--- src/rtl/instr_fetch.sv ---
// instr_fetch: program counter, instruction-memory request issue, response
// buffering and branch-redirect handling for the fetch stage.
// Requests are credit limited: outstanding requests plus buffered words
// never exceed DEPTH, so every returning word always has a FIFO slot.
module instr_fetch #(
   parameter logic [31:0] RESET_PC = 32'h0000_0000,
   parameter int          DEPTH    = 4
) (
   input  logic        clk,
   input  logic        rst_n,
   output logic        imem_req_valid,
   output logic [31:0] imem_req_addr,
   input  logic        imem_req_ready,
   input  logic        imem_rsp_valid,
   input  logic [31:0] imem_rsp_data,
   output logic [31:0] instr,
   output logic [31:0] instr_pc,
   output logic        instr_valid,
   input  logic        instr_ready,
   input  logic        redirect,
   input  logic [31:0] redirect_target
);
   localparam int            AW       = $clog2(DEPTH);
   localparam logic [AW:0]   CNT_ZERO = (AW+1)'(0);
   localparam logic [AW:0]   CNT_ONE  = (AW+1)'(1);
   localparam logic [AW:0]   CNT_MAX  = (AW+1)'(DEPTH);
   localparam logic [AW-1:0] PTR_ZERO = AW'(0);
   localparam logic [AW-1:0] PTR_ONE  = AW'(1);
   localparam logic [31:0]   NOP      = 32'h0000_0013;

   logic [31:0]   r_pc;
   logic [AW:0]   r_out_cnt;
   logic [AW:0]   r_disc_cnt;
   logic [AW:0]   r_fifo_cnt;
   logic [AW-1:0] r_fifo_wr;
   logic [AW-1:0] r_fifo_rd;
   logic [AW-1:0] r_aq_wr;
   logic [AW-1:0] r_aq_rd;
   logic [31:0]   r_fifo_data [DEPTH];
   logic [31:0]   r_fifo_pc   [DEPTH];
   logic [31:0]   r_aq_addr   [DEPTH];

   logic [AW+1:0] w_used;
   logic          w_req_valid;
   logic          w_req_fire;
   logic          w_rsp_take;
   logic          w_rsp_drop;
   logic          w_push;
   logic          w_fifo_nonempty;
   logic          w_pop;
   logic [31:0]   w_target;
   logic [31:0]   w_pc_nxt;
   logic [AW:0]   w_out_nxt;
   logic [AW:0]   w_disc_nxt;
   logic [AW:0]   w_fifo_cnt_nxt;
   logic [AW-1:0] w_fifo_wr_nxt;
   logic [AW-1:0] w_fifo_rd_nxt;
   logic [AW-1:0] w_aq_wr_nxt;
   logic [AW-1:0] w_aq_rd_nxt;

   // Handshake qualification and next-state computation for all counters and pointers.
   always_comb begin
      w_used          = {1'b0, r_out_cnt} + {1'b0, r_fifo_cnt};
      w_req_valid     = rst_n & (w_used < {1'b0, CNT_MAX});
      w_req_fire      = w_req_valid & imem_req_ready;
      // A response with nothing outstanding is a protocol error and is ignored.
      w_rsp_take      = imem_rsp_valid & (r_out_cnt != CNT_ZERO);
      w_rsp_drop      = w_rsp_take & ((r_disc_cnt != CNT_ZERO) | redirect);
      w_push          = w_rsp_take & ~w_rsp_drop;
      w_fifo_nonempty = (r_fifo_cnt != CNT_ZERO);
      w_pop           = w_fifo_nonempty & instr_ready;
      w_target        = redirect_target & 32'hFFFF_FFFC;

      w_out_nxt      = r_out_cnt + (w_req_fire ? CNT_ONE : CNT_ZERO)
                                 - (w_rsp_take ? CNT_ONE : CNT_ZERO);
      w_aq_wr_nxt    = r_aq_wr + (w_req_fire ? PTR_ONE : PTR_ZERO);
      w_aq_rd_nxt    = r_aq_rd + (w_rsp_take ? PTR_ONE : PTR_ZERO);
      w_pc_nxt       = r_pc;
      w_disc_nxt     = r_disc_cnt;
      w_fifo_cnt_nxt = r_fifo_cnt;
      w_fifo_wr_nxt  = r_fifo_wr;
      w_fifo_rd_nxt  = r_fifo_rd;

      if (redirect) begin
         // Everything still in flight after this edge belongs to the old path.
         w_pc_nxt       = w_target;
         w_disc_nxt     = w_out_nxt;
         w_fifo_cnt_nxt = CNT_ZERO;
         w_fifo_wr_nxt  = PTR_ZERO;
         w_fifo_rd_nxt  = PTR_ZERO;
      end else begin
         w_pc_nxt       = w_req_fire ? (r_pc + 32'd4) : r_pc;
         w_disc_nxt     = (w_rsp_take && (r_disc_cnt != CNT_ZERO)) ? (r_disc_cnt - CNT_ONE) : r_disc_cnt;
         w_fifo_cnt_nxt = r_fifo_cnt + (w_push ? CNT_ONE : CNT_ZERO) - (w_pop ? CNT_ONE : CNT_ZERO);
         w_fifo_wr_nxt  = r_fifo_wr + (w_push ? PTR_ONE : PTR_ZERO);
         w_fifo_rd_nxt  = r_fifo_rd + (w_pop ? PTR_ONE : PTR_ZERO);
      end
   end

   // Control state registers with synchronous active-low reset.
   always_ff @(posedge clk) begin
      if (!rst_n) begin
         r_pc       <= RESET_PC;
         r_out_cnt  <= CNT_ZERO;
         r_disc_cnt <= CNT_ZERO;
         r_fifo_cnt <= CNT_ZERO;
         r_fifo_wr  <= PTR_ZERO;
         r_fifo_rd  <= PTR_ZERO;
         r_aq_wr    <= PTR_ZERO;
         r_aq_rd    <= PTR_ZERO;
      end else begin
         r_pc       <= w_pc_nxt;
         r_out_cnt  <= w_out_nxt;
         r_disc_cnt <= w_disc_nxt;
         r_fifo_cnt <= w_fifo_cnt_nxt;
         r_fifo_wr  <= w_fifo_wr_nxt;
         r_fifo_rd  <= w_fifo_rd_nxt;
         r_aq_wr    <= w_aq_wr_nxt;
         r_aq_rd    <= w_aq_rd_nxt;
      end
   end

   // Data storage: address queue written on request handshake, FIFO on kept response.
   always_ff @(posedge clk) begin
      if (w_req_fire) begin
         r_aq_addr[r_aq_wr] <= r_pc;
      end
      if (w_push) begin
         r_fifo_data[r_fifo_wr] <= imem_rsp_data;
         r_fifo_pc[r_fifo_wr]   <= r_aq_addr[r_aq_rd];
      end
   end

   assign imem_req_valid = w_req_valid;
   assign imem_req_addr  = r_pc;
   assign instr_valid    = rst_n & w_fifo_nonempty;
   assign instr          = instr_valid ? r_fifo_data[r_fifo_rd] : NOP;
   assign instr_pc       = instr_valid ? r_fifo_pc[r_fifo_rd] : 32'h0000_0000;

endmodule

--- config.mk ---
export PLATFORM = ihp-sg13g2
export DESIGN_NAME = instr_fetch
export DESIGN_NICKNAME = d
export VERILOG_FILES = /design/src/rtl/instr_fetch.sv
export SDC_FILE = /design/constraint.sdc
export NUM_CORES = 1
export LEC_CHECK = 0
export ABC_CLOCK_PERIOD_IN_PS = 2040
export BUFFER_PORTS_ARGS = -buffer_cell sg13g2_buf_2
export CORE_MARGIN = 24
export CORE_UTILIZATION = 55
export CTS_CLUSTER_DIAMETER = 50
export CTS_CLUSTER_SIZE = 5
export DETAILED_ROUTE_END_ITERATION = 12
export PLACE_DENSITY = 0.89
export SLEW_MARGIN = 20
export SYNTH_ARGS = -nofsm -noshare
export SYNTH_HDL_FRONTEND = slang
export SYNTH_SLANG_ARGS = --single-unit
--- constraint.sdc ---
create_clock -name clk -period 2.04 [get_ports clk]
set_input_delay 0.612 -clock clk [delete_from_list [all_inputs] [get_ports clk]]
set_output_delay 0.612 -clock clk [all_outputs]
set_load 0.01 [all_outputs]
--- ihp-sg13g2_excerpts/config.mk ---
# Some lines of ihp-sg13g2/config.mk
# The design's config.mk overrides what is set with ?=.
export DONT_USE_CELLS += \
sg13g2_lgcp_1 \
sg13g2_sighold \
sg13g2_slgcp_1 \
sg13g2_dfrbp_2
export CORE_MARGIN ?= 17.5
export PLACE_DENSITY ?= 0.65
export MIN_ROUTING_LAYER    ?= Metal2
export MAX_ROUTING_LAYER    ?= Metal5
--- ihp-sg13g2_excerpts/tech.lef ---
# Some lines of ihp-sg13g2/lef/sg13g2_tech.lef
LAYER Metal2
  TYPE ROUTING ;
  DIRECTION VERTICAL ;
  PITCH 0.48 ;
  WIDTH 0.20 ;
END Metal2
LAYER Metal3
  TYPE ROUTING ;
  DIRECTION HORIZONTAL ;
  PITCH 0.42 ;
  WIDTH 0.20 ;
END Metal3
LAYER Metal4
  TYPE ROUTING ;
  DIRECTION VERTICAL ;
  PITCH 0.48 ;
  WIDTH 0.20 ;
END Metal4
LAYER Metal5
  TYPE ROUTING ;
  DIRECTION HORIZONTAL ;
  PITCH 0.42 ;
  WIDTH 0.20 ;
END Metal5
# Some lines of ihp-sg13g2/lef/sg13g2_stdcell.lef
SITE CoreSite
  CLASS CORE ;
  SIZE 0.48 BY 3.78 ;
END CoreSite
--- ihp-sg13g2_excerpts/setRC.tcl ---
# Some lines of ihp-sg13g2/setRC.tcl
# kohm/um and pF/um, for estimates until the routed wires are extracted.
set_layer_rc -layer Metal2 -resistance 2.53519E-03 -capacitance 1.69121E-04
set_layer_rc -layer Metal3 -resistance 1.54329E-03 -capacitance 1.82832E-04
set_layer_rc -layer Metal4 -resistance 6.31424E-04 -capacitance 1.66454E-04
set_layer_rc -layer Metal5 -resistance 6.84051E-04 -capacitance 8.57431E-05
set_wire_rc -signal -resistance 2.07259E-03 -capacitance 1.73072E-04
set_wire_rc -clock -resistance 2.48603E-03 -capacitance 1.44812E-04
--- ihp-sg13g2_excerpts/cells.lib ---
/* Parts of the Liberty data used for synthesis and timing (excerpt, values as in the source).
   Cells: for some kinds of gate, the type with the most instances after synthesis (run 1). Some
   cells of the worst setup path after synthesis (run 1) are included. Delay tables are given for
   some arcs of that path. Everything else is left out. */
/* ihp-sg13g2/lib/sg13g2_stdcell_typ_1p20V_25C.lib */
library (sg13g2_stdcell_typ_1p20V_25C) {
  delay_model : table_lookup;
  capacitive_load_unit (1,pf);
  leakage_power_unit : "1pW";
  time_unit : "1ns";
  voltage_unit : "1V";
  nom_temperature : 25;
  nom_voltage : 1.2;
  operating_conditions (sg13g2_stdcell_typ_1p20V_25C) {
    process : 1;
    temperature : 25;
    voltage : 1.2;
  }
  lu_table_template (TIMING_DELAY_7x7ds1) {
    variable_1 : input_net_transition;
    variable_2 : total_output_net_capacitance;
  }
  cell (sg13g2_buf_1) {
    area : 7.2576;
    cell_leakage_power : 110.317;
    pin (X) {
      direction : "output";
      function : "A";
    }
    pin (A) {
      direction : "input";
      capacitance : 0.00226339;
    }
  }
  cell (sg13g2_buf_8) {
    area : 23.5872;
    pin (X) {
      direction : "output";
      function : "A";
      timing () {
        related_pin : "A";
        timing_sense : positive_unate;
        timing_type : combinational;
        cell_rise (TIMING_DELAY_7x7ds1) {
          index_1 ("0.0186, 0.0966, 0.174, 0.3294, 0.6408, 1.263, 2.5074");
          index_2 ("0.001, 0.1872, 0.312, 0.5184, 0.864, 1.44, 2.4");
          values ( \
            "0.0558704, 0.128711, 0.172578, 0.244419, 0.365035, 0.565099, 0.898737", \
            "0.0936785, 0.167695, 0.211413, 0.283443, 0.403843, 0.604508, 0.938082", \
            "0.118276, 0.194256, 0.23788, 0.309986, 0.430223, 0.630608, 0.964049", \
            "0.153844, 0.234287, 0.277558, 0.348997, 0.468887, 0.668695, 1.00243", \
            "0.202884, 0.292883, 0.335451, 0.406911, 0.526009, 0.725633, 1.05896", \
            "0.269509, 0.377137, 0.419155, 0.489546, 0.608051, 0.806617, 1.13888", \
            "0.359444, 0.487487, 0.536873, 0.606497, 0.725066, 0.923544, 1.25452" \
          );
        }
      }
    }
    pin (A) {
      direction : "input";
      capacitance : 0.00856578;
    }
  }
  cell (sg13g2_dfrbpq_1) {
    area : 48.9888;
    cell_leakage_power : 510.516;
    pin (Q) {
      direction : "output";
      function : "IQ";
    }
    pin (CLK) {
      direction : "input";
      capacitance : 0.00276968;
    }
    pin (D) {
      direction : "input";
      capacitance : 0.00141962;
    }
    pin (RESET_B) {
      direction : "input";
      capacitance : 0.00508666;
    }
    ff (IQ,IQN) {
      clear : "RESET_B'";
      clocked_on : "CLK";
      next_state : "D";
    }
  }
  cell (sg13g2_mux2_1) {
    area : 18.144;
    cell_leakage_power : 246.339;
    pin (X) {
      direction : "output";
      function : "(!S*A0)+(S*A1)";
    }
    pin (A0) {
      direction : "input";
      capacitance : 0.00278055;
    }
    pin (A1) {
      direction : "input";
      capacitance : 0.00288461;
    }
    pin (S) {
      direction : "input";
      capacitance : 0.00505031;
    }
  }
  cell (sg13g2_nand2b_1) {
    area : 9.072;
    pin (Y) {
      direction : "output";
      function : "!(!A_N*B)";
      timing () {
        related_pin : "B";
        timing_sense : negative_unate;
        timing_type : combinational;
        cell_fall (TIMING_DELAY_7x7ds1) {
          index_1 ("0.0186, 0.0966, 0.174, 0.3294, 0.6408, 1.263, 2.5074");
          index_2 ("0.001, 0.0234, 0.039, 0.0648, 0.108, 0.18, 0.3");
          values ( \
            "0.0378554, 0.132506, 0.196462, 0.302053, 0.478916, 0.773413, 1.26427", \
            "0.0611691, 0.167966, 0.232847, 0.338875, 0.515902, 0.81089, 1.30158", \
            "0.0754259, 0.198831, 0.266945, 0.37446, 0.551809, 0.846785, 1.33795", \
            "0.0940075, 0.24977, 0.326231, 0.441276, 0.622631, 0.918241, 1.40941", \
            "0.118875, 0.329258, 0.423382, 0.556032, 0.754215, 1.0608, 1.55492", \
            "0.15409, 0.447406, 0.570418, 0.737968, 0.97323, 1.31611, 1.83709", \
            "0.205912, 0.609021, 0.783527, 1.00924, 1.31097, 1.72908, 2.32408" \
          );
        }
      }
    }
    pin (A_N) {
      direction : "input";
      capacitance : 0.00224218;
    }
    pin (B) {
      direction : "input";
      capacitance : 0.00302537;
    }
  }
  cell (sg13g2_nor2b_1) {
    area : 9.072;
    cell_leakage_power : 130.258;
    pin (Y) {
      direction : "output";
      function : "!(A+!B_N)";
      timing () {
        related_pin : "A";
        timing_sense : negative_unate;
        timing_type : combinational;
        cell_rise (TIMING_DELAY_7x7ds1) {
          index_1 ("0.0186, 0.0966, 0.174, 0.3294, 0.6408, 1.263, 2.5074");
          index_2 ("0.001, 0.0234, 0.039, 0.0648, 0.108, 0.18, 0.3");
          values ( \
            "0.035322, 0.168088, 0.258256, 0.406608, 0.655046, 1.06863, 1.75833", \
            "0.0582541, 0.20336, 0.293643, 0.442558, 0.691437, 1.1055, 1.79641", \
            "0.0706163, 0.236802, 0.328509, 0.477004, 0.725775, 1.13966, 1.83025", \
            "0.0874777, 0.29499, 0.396034, 0.549591, 0.798989, 1.21307, 1.90281", \
            "0.110197, 0.382883, 0.507566, 0.682776, 0.945476, 1.363, 2.05223", \
            "0.139934, 0.503086, 0.664438, 0.88547, 1.19399, 1.64713, 2.34657", \
            "0.178388, 0.659803, 0.878622, 1.17002, 1.56731, 2.11396, 2.89765" \
          );
        }
      }
    }
    pin (A) {
      direction : "input";
      capacitance : 0.00292348;
    }
    pin (B_N) {
      direction : "input";
      capacitance : 0.00226593;
    }
  }
}
# Cells and area after synthesis (run 1), for the excerpt's cell types
[synth_cell_usage]
columns = ["lib_cell", "count", "total_area_um2"]
rows = [
  ["dfrbpq_1", 415, 20330.4],
  ["mux2_1", 370, 6713.3],
  ["nor2b_1", 61, 553.4],
  ["buf_1", 59, 428.2],
  ["buf_8", 37, 872.7],
  ["nand2b_1", 11, 99.8],
  ["types not in the excerpt (30)", 429, 7112.4],
  ["total", 1382, 36110.2],
]

# Cell delays on the worst setup path before layout (run 1)
# OpenSTA, ideal clock, no wires.
[synth_path_start]
path_kind = "input port to output port"
input_arrival_ns = 0.6120
[synth_path_arcs]
columns = ["lib_cell", "pins", "edge_in_out", "input_slew_ns", "load_cap_pF", "cell_delay_ns"]
rows = [
  ["buf_8", "A->X", "rise->rise", 0.0000, 0.0284, 0.0575],
  ["nand2b_1", "B->Y", "rise->fall", 0.0268, 0.0022, 0.0456],
  ["buf_1", "A->X", "fall->fall", 0.0297, 0.0208, 0.1064],
  ["buf_1", "A->X", "fall->fall", 0.0724, 0.0285, 0.1429],
  ["nor2b_1", "A->Y", "fall->rise", 0.0953, 0.0100, 0.1161],
]
[synth_capture]
arrival_ns = 1.0806
required_ns = 1.4280
slack_ns = 0.3474

==> key figures, run 1 <==
Timing
  • Fin crit period: 2.014 ns
  • RSZ-0062 raised after global routing: yes
  • Fin crit share: 98.72%
  • Peak Freq: 496.6 MHz
  • Worst-Margin Slew: 0.3769 ns
  • Fin. max-slew vios: 0
  • Relative slew slack: 84.97%
  • Fin. Hold Viols: 0
  • Post-route clock skew: 0.007693 ns
  • Final setup viols: 0
  • Max-fanout violation count: 1

Cells and area
  • Design area: 45810 um2
  • Core Util, Final: 70.70%
  • Area grow syn2layout: 26.85%
  • Final Net Count: 2169
  • Share of layout cells above drive strength 1: 18.38%
  • Antenna diode count: 0
  • Final non-filler cell total: 2117

Placed design
  • DP Area: 40150 um2
  • HPWL after DPL: 48.83 mm
  • GPL Wtd Cong: 0.5315
  • Buffers on Ports: 161
  • Placed insts: 1981

Synth
  • Count leader, synth: dfrbpq_1
  • Post-synth top area cell: dfrbpq_1
  • Syn Inst Count: 1382
  • Synth area leaders: dfrbpq_1, mux2_1, mux4_1
  • Register bit count reported by yosys: 415
  • Ys Warns: 1
  • Top cell type's share of synthesized area: 56.30%
  • Mapped Avg Cell Area: 26.13 um2
  • Seq/Total Area, Yosys: 56.30%
  • Dominant synthesized flop cell: dfrbpq_1
  • Most frequent cells after synthesis: dfrbpq_1, mux2_1, mux4_1
  • Netlist cell types: 36
  • Synthesized cell area: 36110 um2

Run
  • Max Cap Viol: 0

Pwr
  • Leakage Power: 1617 nW
  • Pwr/cell area: 559.1 nW/um2
  • VDD IR max: 0.005635 V

Global routing
  • First-pass GRT wire length: 106.9 mm
  • Initial antenna violation count: 0
  • GRT Residual Overflow: 0
  • Largest net degree at the start of global routing: 17
  • Vias in the first global route: 13830
  • Gr usage total: 9.850%

Routing
  • Drt via density: 6.168
  • DRC errors left: 0
  • Drt pass-1 iters: 4
  • Drt initial violations: 760
  • Final wirelength: 71.24 mm
  • DR vias: 13060
  • Post-route ant nets: 0
  • WL per Instance: 33.65 um

Critical path
  • CP Launch Type: flop
  • CP Class: flop to output port
  • Crit path max fanout: 8
  • Req. time, crit path: 1.43 ns
  • Critical path arrival: 1.40 ns
  • Crit path capture type: output port

Outcome
  • Status: finished, violations left
  • Failing checks: fanout limit

Floorplan
  • Initial core utilization: 55.73%
  • Site Rows: 67
  • # Taps: 0
  • Boundary Pins: 168
  • Chip height: 304.2 um
  • DIE WIDTH: 304.2 um
  • Area of the core: 64790 um2
  • Total die area: 92560 um2

Clock tree
  • Clock Root Buffer: buf_8
  • Htree depth: 4
  • Clock buffers created by TritonCTS: 104
  • # clock sinks: 415
  • Post-CTS Hold Fix Bufs: 0
  • Worst skew pair latency: 0.41 ns
  • Longest Clk Path Bufs: 3
  • CTS tree: built
  • Worst-path clk slew: 0.02 ns

Worst hold path
  • Hold Crit Class: flop to flop
## worst max-delay path, stage by stage, from the launching register on
cell	delay, ns
dfrbpq_2	0.31
buf_16	0.15
buf_8	0.08
mux4_1	0.24
nor2b_2	0.11
buf_2	0.09
## placed cells by master (no fill, tap or decap), types with 18 or more instances in the layout
cell	count
o21ai_1	34
buf_16	115
nor3_1	19
buf_4	20
buf_8	24
mux2_1	370
a21oi_1	34
mux4_1	92
buf_1	105
tiehi	415
nor2_1	28
dfrbpq_1	410
nor2b_1	49
and4_1	19
nand4_1	18
buf_2	204
## sequential cells by signal, summed over array words and instances, names as in the netlist
register,cells
r_fifo_data,128
imem_req_addr,30
r_fifo_pc,120
r_fifo_rd,2
r_disc_cnt,3
r_out_cnt,3
r_aq_rd,2
r_fifo_cnt,3
r_aq_wr,2
r_fifo_wr,2
r_aq_addr,120
## cells by family (layout without fill, tap and decap cells)
group                  count (synthesis)  count (layout)  synth area share, %
AO/OA/AOI/OAI                         78              78                2.065
XOR/XNOR                              21              21               0.8441
buffers and inverters                169             487                6.065
flip-flops                           415             415                56.30
multiplexers                         462             462                28.30
other                                  2             419              0.04020
AND/OR/NAND/NOR                      235             235                6.386
## metal layers
| metal | vias up | routed length [um] | share of wire, % | global-route usage, % |
|---|---|---|---|---|
| Metal1 | 6465 | - | - | - |
| Metal2 | 6207 | 40150 | 56 | 25.92 |
| Metal3 | 383 | 28530 | 40 | 14.28 |
| Metal4 | 2 | 2554 | 3.6 | 0.4446 |
| Metal5 | - | 11 | 0.015 | 0 |
## stage by stage
step	setup TNS [ns]	setup slack, ns	hold WS (ns)	power, mW
6_report	0	0.02620	0.3132	25.61
4_1_cts	-0.005704	-0.005432	0.3165	25.57
5_1_grt	-1.160	-0.05812	0.3235	26.19
3_5_place_dp	-0.3466	-0.05468	0.3096	14.36
3_3_place_gp	0	0.04810	0.3079	14.26
2_1_floorplan	0	0.3474	0.2898	13.91
## worst paths after layout
check | startpoint | cells past startpoint | slack (ns) | to
hold / removal | r_fifo_pc[2][9]$_DFFE_PP_ | 1 | 0.31 | r_fifo_pc[2][9]$_DFFE_PP_
hold reg to reg | r_fifo_pc[2][9]$_DFFE_PP_ | 1 | 0.31 | r_fifo_pc[2][9]$_DFFE_PP_
setup reg to reg | r_disc_cnt[0]$_SDFFE_PN0P_ | 8 | 0.21 | r_fifo_data[2][29]$_DFFE_PP_
setup / recovery | r_fifo_rd[0]$_SDFF_PP0_ | 5 | 0.03 | instr_pc[14]
## report_power, final
group | total (mW) | internal [mW] | switching (mW)
logic | 1.89 | 1.19 | 0.696
registers | 12.5 | 12.2 | 0.346
clock network | 11.2 | 8.09 | 3.11
total | 25.6 | 21.5 | 4.15
## area by class of cell
cell class / instances / area (um2)
tie cells: 419 / 3041
flip-flops and latches: 415 / 20340
inverters: 11 / 59.88
clock inverters: 8 / 48.99
fillers: 2432 / 18990
repair buffers: 352 / 3511
multi-input cells: 796 / 13630
clock buffers: 116 / 5175
## repair_timing
action	in CTS	in global routing
resized for setup	26	35
setup buffers	3	9
endpoints found under the setup margin	63	57
pin swaps	1	1
Note: power is estimated with default switching activity, not from simulation.
==> run 2: changes to the inputs <==
Settings changed: ABC_CLOCK_PERIOD_IN_PS 2040 to 2200, CORE_MARGIN 24 to default.
Clock period 2.04 ns to 2.2 ns, I/O delays scaled along.
==> run 2 against run 1 <==
  * Total power fell by 7.2%
  * Global-route usage rose by 0.73 points
  * Utilization fell by 0.37 points
  * The flow still finishes with violations (fanout limit)
  * Sequential cell count did not move
  * Sequential share of layout area rose by 0.22 points
  * Largest power group unchanged
==> key figures, run 2 (same netlist as run 1, synthesis figures left out) <==
Routing
  • DRC errors left: 0 (unchanged)
  • Uppermost routed layer: Metal4
  • Drt pass-1 iters: 4 (unchanged)
  • Drt initial violations: 800 (+5.3%)
  • WL per Instance: 32.62 um (-3.1%)
  • Metal3 wire length: 27.80 mm (-2.5%)
  • DR vias: 13060 (-0.015%)
  • Drt via density: 6.141 (-0.44%)
  • Metal4 wire length: 1.996 mm (-22%)
  • Post-route ant nets: 0 (unchanged)
  • WL Metal2: 39.54 mm (-1.5%)
  • Final wirelength: 69.34 mm (-2.7%)

Floorplan
  • Site Rows: 67 (unchanged)
  • DIE WIDTH: 291.2 um (-4.3%)
  • Area of the core: 64790 um2 (unchanged)
  • Total die area: 84810 um2 (-8.4%)
  • Initial core utilization: 55.73% (unchanged)
  • Chip height: 291.2 um (-4.3%)
  • # Taps: 0 (unchanged)
  • Boundary Pins: 168 (unchanged)

Timing
  • Fin. Hold Viols: 0 (unchanged)
  • Worst-Margin Slew: 0.4143 ns (+0.03738 ns)
  • Final setup viols: 0 (unchanged)
  • Peak Freq: 478.1 MHz
  • Fin crit period: 2.091 ns
  • Post-route clock skew: 0.01287 ns (+0.005178 ns)
  • Setup TNS: 0 ns (unchanged)
  • Fin crit share: 95.06%
  • RSZ-0062 raised after global routing: yes
  • Max-fanout violation count: 1 (unchanged)
  • Relative slew slack: 83.48% (-1.5 points)
  • Fin. max-slew vios: 0 (unchanged)

Cells and area
  • Most common cell after layout, fill and taps aside: tiehi
  • Final Net Count: 2175 (+0.28%)
  • Most frequent cells in the layout: tiehi, dfrbpq_1, mux2_1
  • Top Registers: r_fifo_data: 128 flops, r_aq_addr: 120 flops, r_fifo_pc: 120 flops
  • Share of layout cells above drive strength 1: 16.93% (-1.4 points)
  • Largest Register: r_fifo_data
  • Area occupied by multi-input gates: 13590 um2 (-0.32%)
  • Antenna diode count: 0 (unchanged)
  • Fillers: 2389 (-1.8%)
  • Reg area: 20330 um2 (about the same)
  • Design area: 45570 um2 (-0.52%)
  • Area grow syn2layout: 26.19%
  • Max reg flops: 128 (unchanged)

Critical path
  • Critical path arrival: 1.43 ns (+0.03 ns)
  • Worst R2R Start: r_out_cnt[1]$_SDFF_PN0_
  • Crit path max fanout: 8 (unchanged)
  • Reg2Reg Depth: 6 (-2)
  • R2R setup slack: 0.52 ns (+0.31 ns)
  • CP Launch Type: flop
  • Worst R2R End: r_fifo_data[2][30]$_DFFE_PP_
  • CP Class: flop to output port
  • Crit path capture type: output port
  • Req. time, crit path: 1.54 ns (+0.11 ns)

Outcome
  • Status: finished, violations left
  • Failing checks: fanout limit

Clock tree
  • Worst skew pair latency: 0.42 ns (about the same)
  • Htree depth: 4 (unchanged)
  • Clock Root Buffer: buf_8
  • Worst-path clk slew: 0.02 ns (about the same)
  • # clock sinks: 415 (unchanged)
  • CTS tree: built
  • Post-CTS Hold Fix Bufs: 0 (unchanged)
  • Longest Clk Path Bufs: 3 (unchanged)
  • Clock buffers created by TritonCTS: 105 (+0.96%)

Worst hold path
  • Endpoint, Worst Hold: r_fifo_pc[1][25]$_DFFE_PP_
  • Hold Crit Depth: 1 (unchanged)
  • Hold_sp: r_fifo_pc[1][25]$_DFFE_PP_
  • Hold Crit Class: flop to flop

Placed design
  • Buffers on Ports: 161 (unchanged)
  • DP Area: 40130 um2 (about the same)
  • GPL Wtd Cong: 0.5350 (+0.66%)
  • HPWL after DPL: 48.58 mm (-0.52%)

Global routing
  • Initial antenna violation count: 0 (unchanged)
  • GRT Residual Overflow: 0 (unchanged)
  • Largest net degree at the start of global routing: 17 (unchanged)
  • Vias in the first global route: 13900 (+0.52%)
  • Gr usage total: 10.58% (+0.73 points)
  • First-pass GRT wire length: 105.4 mm (-1.3%)

Pwr
  • VDD IR max: 0.01322 V (+130%)
  • Pwr/cell area: 521.4 nW/um2 (-6.8%)
  • Leakage Power: 1633 nW (+1.0%)

Run
  • Max Cap Viol: 0 (unchanged)
-- run 2: cell types whose count changed in the layout (fill, tap and decap cells not counted), sizes merged --
cell	before	now
inv	19	23
buf	468	473
-- run 2: layer usage --
layer / track usage (%) / up-vias
Metal1: - / 6489
Metal2: 28.30 / 6221
Metal3: 15.19 / 345
Metal4: 0.1664 / 0
Metal5: 0 / -
-- run 2: worst max path at each step --
| stage | from | slack (ns) | cells after the start | to |
|---|---|---|---|---|
| 2_1_floorplan | rst_n | 0.41 | 5 | instr[10] |
| 3_3_place_gp | rst_n | 0.06 | 7 | instr[15] |
| 3_5_place_dp | rst_n | 0.04 | 7 | instr[11] |
| 4_1_cts | r_fifo_rd[0]$_SDFF_PP0_ | 0.01 | 5 | instr_pc[11] |
| 5_1_grt | r_fifo_cnt[0]$_SDFF_PP0_ | -0.02 | 7 | instr[1] |
| 6_report | r_fifo_rd[0]$_SDFF_PP0_ | 0.11 | 6 | instr_pc[2] |
-- run 2: power breakdown --
group / switching (mW) / internal, mW / total [mW]
clock: 2.89 / 7.51 / 10.4
sequential: 0.333 / 11.3 / 11.6
combinational: 0.651 / 1.08 / 1.73
-- run 2: worst max-delay path, cell delays in order (launching register included) --
cell	delay, ns
dfrbpq_1	0.22
buf_8	0.11
buf_8	0.10
buf_4	0.13
mux4_1	0.28
nor2b_1	0.09
buf_2	0.08
-- run 2: stage by stage --
stage	power [mW]	hold slack [ns]	utilization [%]	setup slack (ns)	instances
detailed placement	13.33	0.3093	61.93	0.04309	1992
finish	23.76	0.3130	70.33	0.1086	2126
global route	24.28	0.3208	70.33	-0.02142	2126
global placement	13.23	0.3078	61.93	0.05995	1992
floorplan	12.90	0.2898	-	0.4114	1799
CTS	23.75	0.3164	70.13	0.01156	2120
-- run 2: cell type report --
cell class	count	area share, %
Clock buffer	116	11.36
Clock inverter	12	0.1593
Inverter	11	0.1314
Multi-Input combinational cell	796	29.82
Sequential cell	415	44.62
Tie cell	419	6.674
Timing Repair Buffer	357	7.235
-- run 2: what timing repair did --
action	in CTS	in global routing
setup endpoints to repair	48	51
resized for setup	16	13
setup buffers	0	6
==> run 3: changes to the inputs <==
--- a/config.mk
+++ b/config.mk
@@ -14,2 +14,3 @@
 export PLACE_DENSITY = 0.89
+export SETUP_SLACK_MARGIN = 0.1
 export SLEW_MARGIN = 20
@@ -18 +19,2 @@
 export SYNTH_SLANG_ARGS = --single-unit
+export TNS_END_PERCENT = 30
--- a/constraint.sdc
+++ b/constraint.sdc
@@ -3,2 +3,2 @@
 set_output_delay 0.66 -clock clk [all_outputs]
-set_load 0.01 [all_outputs]
+set_load 0.005 [all_outputs]
==> run 3 against run 2 <==
  * The flow still finishes with violations (fanout limit)
  * Fmax rose by 2.4%
  * Setup slack gained 0.049 ns
  * Final area shrank 0.16%
  * Total power down 0.37%
  * Critical path depth fell by 1
  * Hold slack gained 0.0023 ns
  * Combinational power about the same
  * Register-to-register slack worse by 0.10 ns
  * Utilization decreased by 0.11 points
  * Global-route usage rose by 0.075 points
  * Die area stayed put
  * Count of clock-buffer cells in the layout shrank 1
  * Critical path type unchanged
  * Critical endpoint is now instr_pc[31]
  * Largest cell class unchanged
==> key figures, run 3 (same netlist as run 1, synthesis figures left out) <==
Floorplan
  • # Taps: 0 (unchanged)
  • Area of the core: 64790 um2 (unchanged)
  • Total die area: 84810 um2 (unchanged)
  • Initial core utilization: 55.73% (unchanged)
  • Chip height: 291.2 um (unchanged)
  • Site Rows: 67 (unchanged)
  • DIE WIDTH: 291.2 um (unchanged)
  • Boundary Pins: 168 (unchanged)

Critical path
  • Req. time, crit path: 1.54 ns (about the same)
  • Crit path max fanout: 8 (unchanged)
  • Critical path arrival: 1.38 ns (-0.05 ns)
  • Crit path capture type: output port
  • CP Launch Type: flop
  • CP Class: flop to output port

Placed design
  • GPL Wtd Cong: 0.5342 (-0.15%)
  • HPWL after DPL: 48.63 mm (+0.11%)
  • Buffers on Ports: 161 (unchanged)

Pwr
  • Pwr/cell area: 520.3 nW/um2 (-0.20%)
  • Leakage Power: 1633 nW (about the same)
  • Switch Pwr: 3.822 mW (-1.4%)
  • Logic pwr share: 7.3% (about the same)
  • Total power: 23.67 mW (-0.37%)
  • VDD IR max: 0.007040 V (-47%)
  • Internal power: 19.85 mW (-0.16%)
  • Register share of total power: 49.1% (+0.2 points)
  • Clock share of power: 43.6% (-0.2 points)
  • Switching Share: 16.15% (-0.17 points)

Clock tree
  • Longest Clk Path Bufs: 3 (unchanged)
  • Htree depth: 4 (unchanged)
  • Worst-path clk slew: 0.02 ns (about the same)
  • CTS tree: built
  • Clock Root Buffer: buf_8
  • Post-CTS Hold Fix Bufs: 0 (unchanged)
  • # clock sinks: 415 (unchanged)
  • Clock buffers created by TritonCTS: 103 (-1.9%)
  • Worst skew pair latency: 0.41 ns (about the same)

Timing
  • Fin crit period: 2.043 ns (-0.04855 ns)
  • Worst-Margin Slew: 0.3843 ns (-0.02999 ns)
  • Relative slew slack: 84.67% (+1.2 points)
  • Final setup viols: 0 (unchanged)
  • Fin. max-slew vios: 0 (unchanged)
  • Fin crit share: 92.86% (-2.2 points)
  • Post-route clock skew: 0.007694 ns (-0.005176 ns)
  • Peak Freq: 489.5 MHz (+2.4%)
  • RSZ-0062 raised after global routing: yes
  • Fin. Hold Viols: 0 (unchanged)
  • Setup TNS: 0 ns (unchanged)
  • Max-fanout violation count: 1 (unchanged)

Global routing
  • Vias in the first global route: 13820 (-0.60%)
  • First-pass GRT wire length: 105.8 mm (+0.35%)
  • GR Util Metal4: 0.3884% (+0.22 points)
  • Gr busiest metal: Metal2
  • Grt Metal2 use: 28.17% (-0.13 points)
  • Metal3 Use GR: 15.38% (+0.19 points)
  • Gr usage total: 10.65% (+0.075 points)
  • Initial antenna violation count: 0 (unchanged)
  • GRT Residual Overflow: 0 (unchanged)
  • Largest net degree at the start of global routing: 17 (unchanged)

Cells and area
  • Max reg flops: 128 (unchanged)
  • Antenna diode count: 0 (unchanged)
  • Most common cell after layout, fill and taps aside: tiehi
  • Top Registers: r_fifo_data: 128 flops, r_aq_addr: 120 flops, r_fifo_pc: 120 flops
  • Fillers: 2419 (+1.3%)
  • Most frequent cells in the layout: tiehi, dfrbpq_1, mux2_1
  • Final Net Count: 2173 (-0.092%)
  • Share of layout cells above drive strength 1: 17.22% (+0.28 points)
  • Area grow syn2layout: 25.98%
  • Largest Register: r_fifo_data

Routing
  • DRC errors left: 0 (unchanged)
  • Drt initial violations: 902 (+13%)
  • DR vias: 12920 (-1.0%)
  • Post-route ant nets: 0 (unchanged)
  • Final wirelength: 70.03 mm (+0.98%)
  • WL per Instance: 33.03 um (+1.3%)
  • Drt via density: 6.096 (-0.72%)
  • Drt pass-1 iters: 5 (+1)

Outcome
  • Failing checks: fanout limit
  • Status: finished, violations left

Run
  • Max Cap Viol: 0 (unchanged)

Worst hold path
  • Hold Crit Class: flop to flop
run 3: cell types whose count changed in the layout (fill, tap and decap cells not counted), sizes merged:
cell  delta
inv      -5
buf      -1
run 3: cell type report:
| class | count | area, um2 | share of cell area, % |
|---|---|---|---|
| Sequential cell | 415 | 20340 | 44.71 |
| Clock buffer | 115 | 5151 | 11.32 |
| Multi-Input combinational cell | 796 | 13620 | 29.93 |
| Clock inverter | 7 | 41.73 | 0.09173 |
| Inverter | 11 | 59.88 | 0.1316 |
| Tie cell | 419 | 3041 | 6.684 |
| Timing Repair Buffer | 357 | 3242 | 7.127 |
run 3: power by group through the flow:
stage	logic (mW)	clock network [mW]	registers, mW
after floorplan	1.37	0	11.5
after global placement	1.59	0	11.6
after detailed placement	1.64	0	11.7
after CTS	1.70	10.4	11.6
after global routing	1.85	10.7	11.7
final	1.73	10.3	11.6
run 3: worst max-delay path, stage by stage (launching register included):
cell and delay (ns):
dfrbpq_2 0.21, buf_8 0.11, buf_2 0.19, mux4_1 0.30
nor2b_1 0.09, buf_2 0.08
run 3: final timing paths:
path                                     start  slack [ns]                            to  cells after the start
setup / recovery       r_fifo_rd[0]$_SDFF_PP0_        0.16                  instr_pc[31]                      5
hold / removal    r_fifo_data[3][10]$_DFFE_PP_        0.32  r_fifo_data[3][10]$_DFFE_PP_                      1
setup reg to reg       r_out_cnt[0]$_SDFF_PN0_        0.42    r_fifo_pc[0][28]$_DFFE_PP_                      6
hold reg to reg   r_fifo_data[3][10]$_DFFE_PP_        0.32  r_fifo_data[3][10]$_DFFE_PP_                      1
run 3: repair_timing:
action,4_1_cts,5_1_grt
gates resized for setup,13,19
setup buffers,1,8
setup endpoints to repair,61,58
run 3: routing by layer:
layer,vias up,wire length (um)
Metal5,-,15
Metal4,2,2504
Metal3,392,27980
Metal2,6046,39530
Metal1,6484,-
run 3: stage by stage:
step	worst slack [ns]	utilization [%]	hold slack (ns)	instances	area [um2]
2_1_floorplan	0.4422	-	0.2898	1799	39140
3_3_place_gp	0.01406	61.90	0.3079	1989	40110
3_5_place_dp	0.009507	61.90	0.3093	1989	40110
4_1_cts	0.04401	70.00	0.3164	2112	45350
5_1_grt	0.04421	70.21	0.3207	2120	45490
6_report	0.1571	70.21	0.3152	2120	45490
